==> src/rtl/imem_loader.sv <==
// imem_loader: turns a length-prefixed byte stream into little-endian 32-bit instruction
// memory writes from word 0 upward. Define IMEM_LOADER_CHECKSUM_EN for a trailing XOR check byte.
module imem_loader #(
   parameter int ADDR_WIDTH = 8
) (
   input  logic                  clk,
   input  logic                  rst,
   input  logic                  start,
   input  logic                  in_valid,
   input  logic [7:0]            in_data,
   output logic                  in_ready,
   output logic                  mem_we,
   output logic [ADDR_WIDTH-1:0] mem_addr,
   output logic [31:0]           mem_wdata,
   output logic                  busy,
   output logic                  done,
   output logic                  error,
   output logic                  cpu_hold
);

   typedef enum logic [2:0] {
      S_IDLE   = 3'd0,
      S_LEN_LO = 3'd1,
      S_LEN_HI = 3'd2,
      S_DATA   = 3'd3,
`ifdef IMEM_LOADER_CHECKSUM_EN
      S_CSUM   = 3'd4,
`endif
      S_DONE   = 3'd5,
      S_ERROR  = 3'd6
   } state_t;

`ifdef IMEM_LOADER_CHECKSUM_EN
   localparam state_t S_AFTER_DATA = S_CSUM;
`else
   localparam state_t S_AFTER_DATA = S_DONE;
`endif

   localparam logic [16:0] CAPACITY = 17'(2**ADDR_WIDTH);

   state_t      state, state_nxt;
   logic [7:0]  len_lo;
   logic [16:0] len;
   logic [16:0] len_rx;
   logic [16:0] word_idx;
   logic [1:0]  byte_cnt;
   logic [23:0] word_buf;
   logic        accept;
   logic        start_ok;
   logic        last_word_written;
`ifdef IMEM_LOADER_CHECKSUM_EN
   logic [7:0]  csum;
`endif

   assign accept            = in_valid && in_ready;
   assign start_ok          = start && !busy;
   assign len_rx            = {1'b0, in_data, len_lo};
   // word_idx reaches len in the cycle the final word is on the memory port.
   assign last_word_written = (word_idx == len);

   always_comb begin
      in_ready = 1'b0;
      unique case (state)
         S_LEN_LO, S_LEN_HI: in_ready = 1'b1;
         S_DATA:             in_ready = !last_word_written;
`ifdef IMEM_LOADER_CHECKSUM_EN
         S_CSUM:             in_ready = 1'b1;
`endif
         default:            in_ready = 1'b0;
      endcase
   end

   always_comb begin
      state_nxt = state;
      busy      = 1'b1;
      done      = 1'b0;
      error     = 1'b0;
      cpu_hold  = 1'b1;
      unique case (state)
         S_IDLE, S_DONE, S_ERROR: begin
            busy     = 1'b0;
            done     = (state == S_DONE);
            error    = (state == S_ERROR);
            cpu_hold = (state != S_DONE);
            if (start) state_nxt = S_LEN_LO;
         end
         S_LEN_LO: begin
            if (accept) state_nxt = S_LEN_HI;
         end
         S_LEN_HI: begin
            if (accept) begin
               if (len_rx == 17'd0)         state_nxt = S_AFTER_DATA;
               else if (len_rx > CAPACITY)  state_nxt = S_ERROR;
               else                         state_nxt = S_DATA;
            end
         end
         S_DATA: begin
            if (last_word_written) state_nxt = S_AFTER_DATA;
         end
`ifdef IMEM_LOADER_CHECKSUM_EN
         S_CSUM: begin
            if (accept) state_nxt = (in_data == csum) ? S_DONE : S_ERROR;
         end
`endif
         default: state_nxt = S_IDLE;
      endcase
   end

   always_ff @(posedge clk or negedge rst) begin
      if (!rst) state <= S_IDLE;
      else      state <= state_nxt;
   end

   always_ff @(posedge clk or negedge rst) begin
      if (!rst) begin
         len_lo    <= '0;
         len       <= '0;
         word_idx  <= '0;
         byte_cnt  <= '0;
         word_buf  <= '0;
         mem_we    <= 1'b0;
         mem_addr  <= '0;
         mem_wdata <= '0;
`ifdef IMEM_LOADER_CHECKSUM_EN
         csum      <= '0;
`endif
      end else begin
         mem_we <= 1'b0;
         if (start_ok) begin
            word_idx <= '0;
            byte_cnt <= '0;
`ifdef IMEM_LOADER_CHECKSUM_EN
            csum     <= '0;
`endif
         end
         if (accept) begin
            unique case (state)
               S_LEN_LO: len_lo <= in_data;
               S_LEN_HI: len    <= len_rx;
               S_DATA: begin
                  byte_cnt <= byte_cnt + 2'd1;
`ifdef IMEM_LOADER_CHECKSUM_EN
                  csum     <= csum ^ in_data;
`endif
                  // Bytes enter at the top and shift down, so the first byte ends up as the LSB.
                  if (byte_cnt == 2'd3) begin
                     mem_we    <= 1'b1;
                     mem_addr  <= word_idx[ADDR_WIDTH-1:0];
                     mem_wdata <= {in_data, word_buf};
                     word_idx  <= word_idx + 17'd1;
                  end else begin
                     word_buf  <= {in_data, word_buf[23:8]};
                  end
               end
               default: ;
            endcase
         end
      end
   end

endmodule
==> config.mk <==
export PLATFORM = asap7
export DESIGN_NAME = imem_loader
export DESIGN_NICKNAME = d
export VERILOG_FILES = /design/src/rtl/imem_loader.sv
export SDC_FILE = /design/constraint.sdc
export NUM_CORES = 1
export LEC_CHECK = 0
export BUFFER_PORTS_ARGS = -buffer_cell BUFx2_ASAP7_75t_R
export CORE_MARGIN = 0.5
export CORE_UTILIZATION = 54
export CORNER = TC
export CTS_BUF_LIST = BUFx4_ASAP7_75t_R
export DETAILED_ROUTE_END_ITERATION = 6
export PLACE_DENSITY = 0.75
export SYNTH_ARGS = -nofsm -noshare
export SYNTH_HDL_FRONTEND = slang
export SYNTH_SLANG_ARGS = --single-unit
export TNS_END_PERCENT = 10
==> constraint.sdc <==
# times in ps, capacitances in fF
create_clock -name clk -period 991 [get_ports clk]
set_clock_uncertainty 10 [all_clocks]
set_input_delay 49.55 -clock clk [delete_from_list [all_inputs] [get_ports clk]]
set_output_delay 49.55 -clock clk [all_outputs]
set_load 10 [all_outputs]
## Yosys cells after proc, flatten, opt, wreduce, memory -nomap -nowiden

Cells that the tools add are included.

- Muxes and demuxes: 22
- Equality and inequality tests: 12
- Magnitude comparators: 1
- Bitwise logic cells: 1
- Add/sub/neg operators: 2
- Reduce and logical (&&, ||, !) cells: 12

Operators with widths:

| kind | count |
|---|---|
| $mux W17 | 4 |
| $mux W3 | 6 |
| $add A17 B1 Y17 const B | 1 |
| $eq A17 B16 Y1 | 1 |
| $logic_not A17 Y1 | 1 |
| $gt A16 B9 Y1 const B | 1 |
| $pmux W3 S4 | 1 |
| $ne A2 B2 Y1 const B | 4 |
| $mux W1 | 7 |
| $eq A3 B2 Y1 const B | 2 |
| $eq A3 B3 Y1 const B | 2 |
| $mux W2 | 3 |
| $reduce_and A3 Y1 | 2 |
| $reduce_and A2 Y1 | 2 |
| $reduce_and A4 Y1 | 1 |
| $eq A3 B1 Y1 const B | 1 |
| $logic_not A3 Y1 | 1 |
| $ne A3 B3 Y1 const B | 1 |
| $reduce_or A3 Y1 | 1 |
| $add A2 B1 Y2 const B | 1 |
| $eq A2 B2 Y1 const B | 1 |
| $logic_and A1 B1 Y1 | 2 |
| $pmux W1 S2 | 1 |
| $reduce_or A2 Y1 | 1 |
| other kinds (2) | 2 |

- Output and inout port bits: 46
- Bits of input ports: 12
- Logic and storage cells: 59
- Flip-flop bits (word level): 111

## Longest topological paths before layout

Gate-level depths: netlist (run 1).

- Depth after elaboration: 7
- Mapped depth: 11
- Depth with buffers taken out: 7

## Least setup slack after synthesis (run 1)

No wires, ideal clock.

- Kind: flip-flop to flip-flop
- Start: reg word_idx[1]
- End: reg word_idx[13]
- Data required time: 953.0 ps
- Setup slack: 645.4 ps
- Buffers on the path: 2
- Cell stages (with the launch flop): 9
- Clock period less this slack: 345.6 ps
- Data arrival time: 307.7 ps
- Library setup time: 28.0 ps
- Cell sequence: DFFASRHQNx1 BUFx6f OR5x1 OR5x1 BUFx3 OR3x1 OR2x2 AO21x1 OAI21x1

- Cells in the longest elaborated chain, start to end: 5
- Elaborated cells between the ends (all ways): 8
- Those cells by class: add/sub (1); eq/ne (1); mux (4); reduce/logical (2)

Ends and longest elaborated chain:

| what | RTL line | RTL |
|---|---|---|
| start, declared | 45 | `logic [16:0] word_idx;` |
| start signal, assigned | 150 | `word_idx <= word_idx + 17'd1;` |
| parallel branches: the longest is 4 deep, another holds $add A17 B1 Y17 | - |  |
| $mux W17 (*) | 136 | `if (accept) begin` |

Every way passes the cells marked *.
A chain may end at the register's enable or synchronous reset.

## Final worst setup path (run 1)

- Start: reg state[0]
- End: reg mem_addr[0]

- Cells in the longest elaborated chain, start to end: 5
- Elaborated cells between the ends (all ways): 7
- Those cells by class: eq/ne (3); mux (1); reduce/logical (3)

Ends and longest elaborated chain:

| what | RTL line | RTL |
|---|---|---|
| start, declared | 41 | `state_t state, state_nxt;` |
| start signal, assigned | 111 | `else state <= state_nxt;` |
| $eq A3 B2 Y1 or $eq A3 B1 Y1 (tied branches) | 63 | `unique case (state)` |
| $reduce_or A2 Y1 | 63 |  |
| $pmux W1 S2 | 63 |  |
| $logic_and A1 B1 Y1 | 55 | `assign accept = in_valid && in_ready;` |
| $reduce_and A3 Y1 (no source line) (*) | - |  |
| end signal, assigned | 148 | `mem_addr <= word_idx[ADDR_WIDTH-1:0];` |
| end, declared | 13 | `output logic [ADDR_WIDTH-1:0] mem_addr,` |

Mark *: on every way between the ends. The rest lies on a longest branch, timed or not.

==> results of run 1 <==
[power breakdown]
part	internal, W	switching [W]	leakage [nW]	total [W]
Sequential	0.000191	0.0000404	19.2	0.000231
Combinational	0.0000933	0.000167	38.9	0.000260
Clock	0.0000216	0.0000457	1.86	0.0000673
Total	0.000306	0.000253	60.0	0.000558
[per-stage QoR]
step	hold slack [ps]	cells
floorplan	18.39	658
global placement	50.28	774
detailed placement	50.72	774
CTS	1.037	796
global route	4.621	798
finish	2.269	798
[sequential cells by signal, indices dropped and copies added (netlist names)]
register / cells
state: 3
mem_addr: 8
word_idx: 17
len_lo: 8
word_buf: 24
mem_we: 1
len: 16
mem_wdata: 32
byte_cnt: 2
[area by class of cell]
class                   instances  area (sq um)  share of cell area
flip-flops and latches        111         42.08              0.4567
multi-input cells             329         32.79              0.3559
repair buffers                 67         4.928             0.05349
tie cells                     111         4.855             0.05270
inverters                      74         3.281             0.03561
well taps                      90         2.624             0.02849
clock buffers                  10         1.021             0.01108
clock inverters                 6        0.5540            0.006014
[what timing repair did]
action | 4_1_cts | 5_1_grt
hold buffers | 6 | 2
endpoints found under the hold margin | 58 | 4
setup endpoints to repair | 0 | 0
[per-layer routing]
layer	global-route usage	up-vias	wire (microns)
M6	0	0	0
M3	0.2041	318	729
M2	0.2415	2970	531
M7	0	-	0
M1	-	1984	-
M5	0.03043	0	36
M4	0.02020	44	126
[worst reg2reg max path, stage delays in order, from the launching register on]
cell and delay, ps:
DFFASRHQNx1 115, XOR2x2 55, NAND2x1 23, AND4x1 44, AO21x1 77, INVx4 97, NAND2x1 57, OA21x2 29
[cell families after synthesis]
family	after synthesis
AOI/OAI and AO/OA	139
xor gates and xnor gates	13
buffers and inverters	107
DFF	111
other	1
and+or+nand+nor	177
[worst max path at each step]
stage	end	slack, ps	cells after the start
2_1_floorplan	word_idx[13]	645	8
3_3_place_gp	mem_addr[0]	485	7
3_5_place_dp	mem_addr[0]	476	7
4_1_cts	mem_addr[0]	472	7
5_1_grt	mem_addr[0]	444	7
6_report	mem_addr[0]	466	7
[cell usage after synthesis]
cell and count:
INVx1 73, BUFx6f 6, XOR2x2 1, BUFx12f 3, XNOR2x2 11, OA21x2 37
NAND2x2 1, OAI22x1 1, AO31x2 1, BUFx3 10, AND5x2 1, OR2x2 14
AND5x1 1, OA222x2 2, AO32x1 1, NAND2x1 51, AND4x1 8, AOI22x1 1
DFFASRHQNx1 111, TIEHIx1 1, OAI21x1 13, OR5x1 2, OR3x1 9, OA22x2 1
OR4x1 6, INVx4 1, AOI211x1 1, AND2x2 17, AO21x1 50, BUFx2 14
XNOR2x1 1, AND3x1 43, NOR2x1 24, AOI21x1 29, AO221x1 2
==> results.cfg, run 1 <==
[status]
status = finished, final reports clean

[setup_path]
r2r_end = mem_addr[0]
cp_num_buf_inv = 1
worst-path-max-fanout = 75
crit_path_cell_trace = XOR2x2, NAND2x1, AND4x1, AO21x1, INVx4, NAND2x1, OA21x2
endpoint_kind = flip-flop
rrSetupSlack_ps = 466
worstSetupPathType = reg -> reg
critPathSlowestCell = DFFASRHQNx1
r2r_cells = 7
r2r_start = state[0]
crit_path_start_kind = flip-flop
path_common_cell = NAND2x1
critical_path_arrival_ps = 567
startpoint = state[0]
critical_path.top_delay_family = flip-flops
slowest_delay_ps = 115
crit_required_ps = 1033

[logic_synthesis]
syn_area_sq_um = 81.75
ys_ff_latch = 111
synth_cell_type_count = 35
synth-simple-area-share = 0.1962
synth_area_leaders = DFFASRHQNx1, NAND2x1, AO21x1
synth_xor_area_frac = 0.02568
synth_compound_area_frac = 0.1792
ys_warn_count = 1
synth_area_leader_cell = DFFASRHQNx1
synthAdderAreaFrac = 0
synth_comb_area_leader = simple AND/OR/NAND/NOR gates
synthCells = 548
syn_avg_cell_area_sq_um = 0.1492
seq_area_frac_synth = 0.5147
synth_top_area_share = 0.5147

[timing]
tns_ps = 0
tightest_slew_ps = 223.4
final-setup-viol-count = 0
worst_slack_ps = 465.8
relSlewSlack = 0.3019
fin_crit_sh = 0.5299
finalCriticalPeriod_ps = 525.2
drv_slew = 0
rsz0062_at_grt = no
hold_violations = 0
fmax_mhz = 1904

[grt]
grt_overflow = 0
grt.total_usage = 0.1008
grt_pass1_vias = 4812
grt_max_degree = 76
grt_pass1_wl_mm = 2.292

[die]
fp.dieH_microns = 13.30
die_area_sq_um = 177.0
dieWidth_microns = 13.30
ioPinCount = 58
start_util = 0.5489
placementRows = 45
coreArea_sq_um = 148.9

[detailed_routing]
drt_iter0_drc = 175
ant_nets = 0
firstDrtPassIters = 4
viasPerCell = 6.662
routed-via-count = 5316
drc = 0
wl_mm = 1.424
wl_per_cell_microns = 1.784

[cells_and_area]
fin_area_sq_um = 92.13
layout_common_cells = DFFASRHQNx1, TIEHIx1, INVx1
n_fill_cell = 796
layout-drive-gt1-share = 0.2401
diodes = 0
finalNetCount = 715
syn2layout_area_growth_pct = 12.70
final_util = 0.6186

[cts]
cts_root_buf = BUFx4
cts_setup_buffers = 0
tritoncts = done
clk_latency_ps = 69
numClockSinks = 111
post_cts_resized = 0
clk_pin_slew_ps = 32
clock_path_buffers = 2
numCtsBuffers = 9
ctsHtreeMaxLevel = 3

[place]
hpwl_microns = 998.2
io_buffers = 57
dp_slack_ps = 475.6
dpl-instance-area_sq_um = 89.97
finalWeightedCongestion = 0.5831

[job]
maxCapViolations = 0

[power]
ir_worst_vdd_uv = 1255
powerDensity_nw_per_um2 = 6061
p_leak_nw = 59.95
p_total_w = 0.0005584

[worst_hold_path]
hold_class = in -> async
No activity file was read; power rests on OpenSTA's default activity.
==> run 2: changes to the inputs <==
PLACE_DENSITY = 0.78   (was 0.75)
clock period = 480 ps   (was 991 ps; I/O delays follow)
==> results.cfg, run 2 (synthesis results as in run 1) <==
[die]
start_util = 0.5489
coreArea_sq_um = 148.9
dieWidth_microns = 13.30
die_area_sq_um = 177.0
ioPinCount = 58
fp.dieH_microns = 13.30
placementRows = 45

[cells_and_area]
n_fill_cell = 762
layout_common_cells = DFFASRHQNx1, TIEHIx1, BUFx2
regMostFlops = mem_wdata
top_regs = mem_wdata (32), word_buf (24), word_idx (17)
diodes = 0
largest_reg_flops = 32
syn2layout_area_growth_pct = 14.84
fin_area_sq_um = 93.88
final_util = 0.6303
layout-drive-gt1-share = 0.2630
finalNetCount = 738

[setup_path]
startpoint = state[2]
r2r_end = word_idx[11]
worst-path-max-fanout = 23
rrSetupSlack_ps = 82
critical_path_arrival_ps = 440
crit_required_ps = 522
endpoint_kind = flip-flop
crit_path_start_kind = flip-flop
r2r_cells = 9
r2r_start = state[2]
worstSetupPathType = reg -> reg

[cts]
cts_setup_buffers = 0
hold_buffers = 26
post_cts_resized = 0
clock_path_buffers = 2
tritoncts = done
numCtsBuffers = 9
ctsHtreeMaxLevel = 3
clk_pin_slew_ps = 31
cts_root_buf = BUFx4
clk_latency_ps = 68
numClockSinks = 111

[timing]
tightest_slew_ps = 228.8
drv_slew = 0
finalCriticalPeriod_ps = 398.4
fin_crit_sh = 0.8301
rsz0062_at_grt = no
final-setup-viol-count = 0
whs_ps = 2.078
fmax_mhz = 2510
tns_ps = 0
hold_violations = 0
relSlewSlack = 0.2850

[detailed_routing]
ant_nets = 0
firstDrtPassIters = 3
viasPerCell = 6.549
drc = 0
routed-via-count = 5370
wl_mm = 1.450
drt_iter0_drc = 132
wl_per_cell_microns = 1.768

[grt]
grt_overflow = 0
grt_max_degree = 64
grt_pass1_vias = 4871
grt_pass1_wl_mm = 2.363
grt.total_usage = 0.1047

[worst_hold_path]
hold_class = in -> async

[power]
powerDensity_nw_per_um2 = 12340
p_leak_nw = 62.19
ir_worst_vdd_uv = 2879
p_total_w = 0.001158

[job]
maxCapViolations = 0

[place]
hpwl_mm = 1.018
finalWeightedCongestion = 0.5634
io_buffers = 57
dpl-instance-area_sq_um = 90.53

[status]
status = finished, final reports clean
[run 2: cell count changes in the layout (fill, tap and decap cells not counted), sizes merged]
cell	previous run	this run
BUF	77	100
INV	80	79
[run 2: layer usage]
metal,track usage,routed length [microns],share of wire,up-vias
M1,-,-,-,2030
M2,0.2485,503,0.35,2946
M3,0.2123,753,0.52,354
M4,0.02334,153,0.11,40
M5,0.03113,41,0.028,0
M6,0,0,0,0
M7,0,0,0,-
[run 2: per-stage QoR]
stage                     worst slack (ps)  cells
after global placement               95.23    779
after global routing                 70.32    820
after detailed placement             91.52    779
final                                81.56    820
after CTS                            84.17    820
after floorplan                      134.4    658
[run 2: power by group]
part | internal, W | switching [W] | total, W
Sequential | 0.000394 | 0.0000740 | 0.000468
Combinational | 0.000200 | 0.000358 | 0.000558
Clock | 0.0000430 | 0.0000886 | 0.000132
Total | 0.000637 | 0.000521 | 0.00116
[run 2: layout make-up]
class / instances / area, sq um / share of cell area
clock buffers: 10 / 1.021 / 0.01087
clock inverters: 5 / 0.4374 / 0.004659
inverters: 74 / 3.281 / 0.03494
multi-input cells: 329 / 32.79 / 0.3493
flip-flops and latches: 111 / 42.08 / 0.4482
well taps: 90 / 2.624 / 0.02795
tie cells: 111 / 4.855 / 0.05172
repair buffers: 90 / 6.794 / 0.07237
[run 2: how the worst max path moves through the flow]
| stage | cells after the start | to |
|---|---|---|
| after floorplan | 8 | word_idx[13] |
| after global placement | 8 | word_idx[6] |
| after detailed placement | 9 | word_idx[11] |
| after CTS | 9 | word_idx[11] |
| after global routing | 9 | word_idx[11] |
| final | 9 | word_idx[11] |
[run 2: critical path, cell delays in order, from the launching register on]
cell,delay [ps]
DFFASRHQNx1,59
BUFx3,30
INVx1,30
OR4x1,51
OR2x2,28
AO21x1,31
INVx4,28
BUFx3,47
AND4x1,38
OA21x2,21
==> run 3: changes to the inputs <==
clock period = 340 ps   (was 480 ps; I/O delays follow)
==> results.cfg, run 3 (synthesis results as in run 1) <==
[detailed_routing]
wl_mm = 1.536
ant_nets = 0
drt_iter0_drc = 116
drc = 0
wl_m2_microns = 540
dr_wl_m3_microns = 806
routed-via-count = 5692
wl_m4_microns = 146
viasPerCell = 6.596
wl_per_cell_microns = 1.780
firstDrtPassIters = 3

[cells_and_area]
regMostFlops = mem_wdata
diodes = 0
syn2layout_area_growth_pct = 20.30
register_area_sq_um = 42.08
layout_common_cells = DFFASRHQNx1, TIEHIx1, BUFx2
multi_input_comb_area_sq_um = 32.86
layout-drive-gt1-share = 0.3066
n_fill_cell = 774
largest_reg_flops = 32
fin_area_sq_um = 98.34
finalNetCount = 780
top_regs = mem_wdata (32), word_buf (24), word_idx (17)

[setup_path]
worstSetupPathType = reg -> reg
critical_path_arrival_ps = 386
endpoint_kind = flip-flop
worst-path-max-fanout = 19
slowest_delay_ps = 77
cp_num_buf_inv = 2
critPathSlowestCell = DFFASRHQNx1
crit_path_cell_trace = XOR2x2, NAND2x1, AND4x1, AO21x1, INVx4, BUFx6f, AND4x1, OA21x2
crit_path_start_kind = flip-flop
rrSetupSlack_ps = -4
crit_required_ps = 382
path_common_cell = AND4x1
critical_path.top_delay_family = simple AND/OR/NAND/NOR gates

[place]
hpwl_mm = 1.108
dpl-instance-area_sq_um = 93.38
io_buffers = 57
finalWeightedCongestion = 0.5925

[status]
status = finished with violations
violations = setup timing

[power]
powerDensity_nw_per_um2 = 17130
p_total_w = 0.001685
p_leak_nw = 70.72
ir_worst_vdd_uv = 3767

[timing]
fmax_mhz = 2910
rsz0062_at_grt = yes
tns_ps = -5.083
hold_violations = 0
worst_slack_ps = -3.679
finalCriticalPeriod_ps = 343.7
fin_crit_sh = 1.011
final-setup-viol-count = 2
relSlewSlack = 0.2919
tightest_slew_ps = 226.6
drv_slew = 0

[grt]
grt_max_degree = 49
grt_overflow = 0
grt_pass1_vias = 5170
grt_pass1_wl_mm = 2.482
grt.total_usage = 0.1105

[cts]
cts_root_buf = BUFx4
clock_path_buffers = 2
clk_pin_slew_ps = 33
ctsHtreeMaxLevel = 3
numClockSinks = 111
clk_latency_ps = 69
numCtsBuffers = 9
tritoncts = done

[die]
die_area_sq_um = 177.0
placementRows = 45
ioPinCount = 58
fp.dieH_microns = 13.30
start_util = 0.5489
coreArea_sq_um = 148.9
dieWidth_microns = 13.30

[job]
maxCapViolations = 0

[worst_hold_path]
hold_class = in -> reg
run 3: cell count changes in the layout (fill, tap and decap cells not counted), moves of 2 or more:
cell	before	now
BUFx2	82	88
BUFx6f	2	6
BUFx3	6	36
INVx6	0	3
INVx5	2	0
run 3: report_power, final:
group          switching [W]  internal [W]  total [W]
sequential          0.000105      0.000556   0.000662
clock               0.000137     0.0000604   0.000198
combinational       0.000512      0.000313   0.000825
total               0.000755      0.000930    0.00168
run 3: final cells by class:
type	count	share of cell area
clock buffer	9	0.009340
clock inverter	7	0.009192
inverter	74	0.03336
multi-input combinational	329	0.3342
sequential	111	0.4279
tap	90	0.02669
tie	111	0.04937
timing repair buffer	132	0.1100
run 3: metal layers:
metal  GRT usage  vias up  part of all wire
M3        0.2302      326              0.52
M7             0        -                 0
M4       0.02042       45             0.095
M5       0.03230        0             0.028
M2        0.2593     3207              0.35
M6             0        0                 0
M1             -     2114                 -
run 3: per-stage QoR:
stage | util | hold slack, ps | cells | setup WS (ps)
3_5_place_dp | 0.6270 | 36.90 | 809 | -0.8665
6_report | 0.6603 | 2.906 | 863 | -3.679
2_1_floorplan | - | -14.16 | 658 | -4.120
4_1_cts | 0.6568 | 0.04991 | 859 | -2.658
3_3_place_gp | 0.6270 | 37.06 | 809 | 3.072
5_1_grt | 0.6603 | 0.3795 | 863 | -13.03
run 3: tightest hold or removal path, stage by stage:
cell and delay (ps):
BUFx2 19, AO31x2 34, AO21x1 21, OAI21x1 9
run 3: path summary, 6_finish.rpt:
path	from	end	cells past startpoint
max in group asynchronous	rst	len[14]	5
min	start	word_idx[6]	4
min reg2reg	word_buf[4]	word_buf[4]	1
max reg2reg	state[0]	word_idx[11]	8
min in group asynchronous	rst	mem_wdata[4]	6
max	state[0]	word_idx[11]	8
run 3: what timing repair did:
action	4_1_cts	5_1_grt
pin swaps	2	4
setup buffers	3	2
gates resized for setup	4	3
hold buffers	31	2
hold endpoints to repair	83	2
endpoints found under the setup margin	8	44
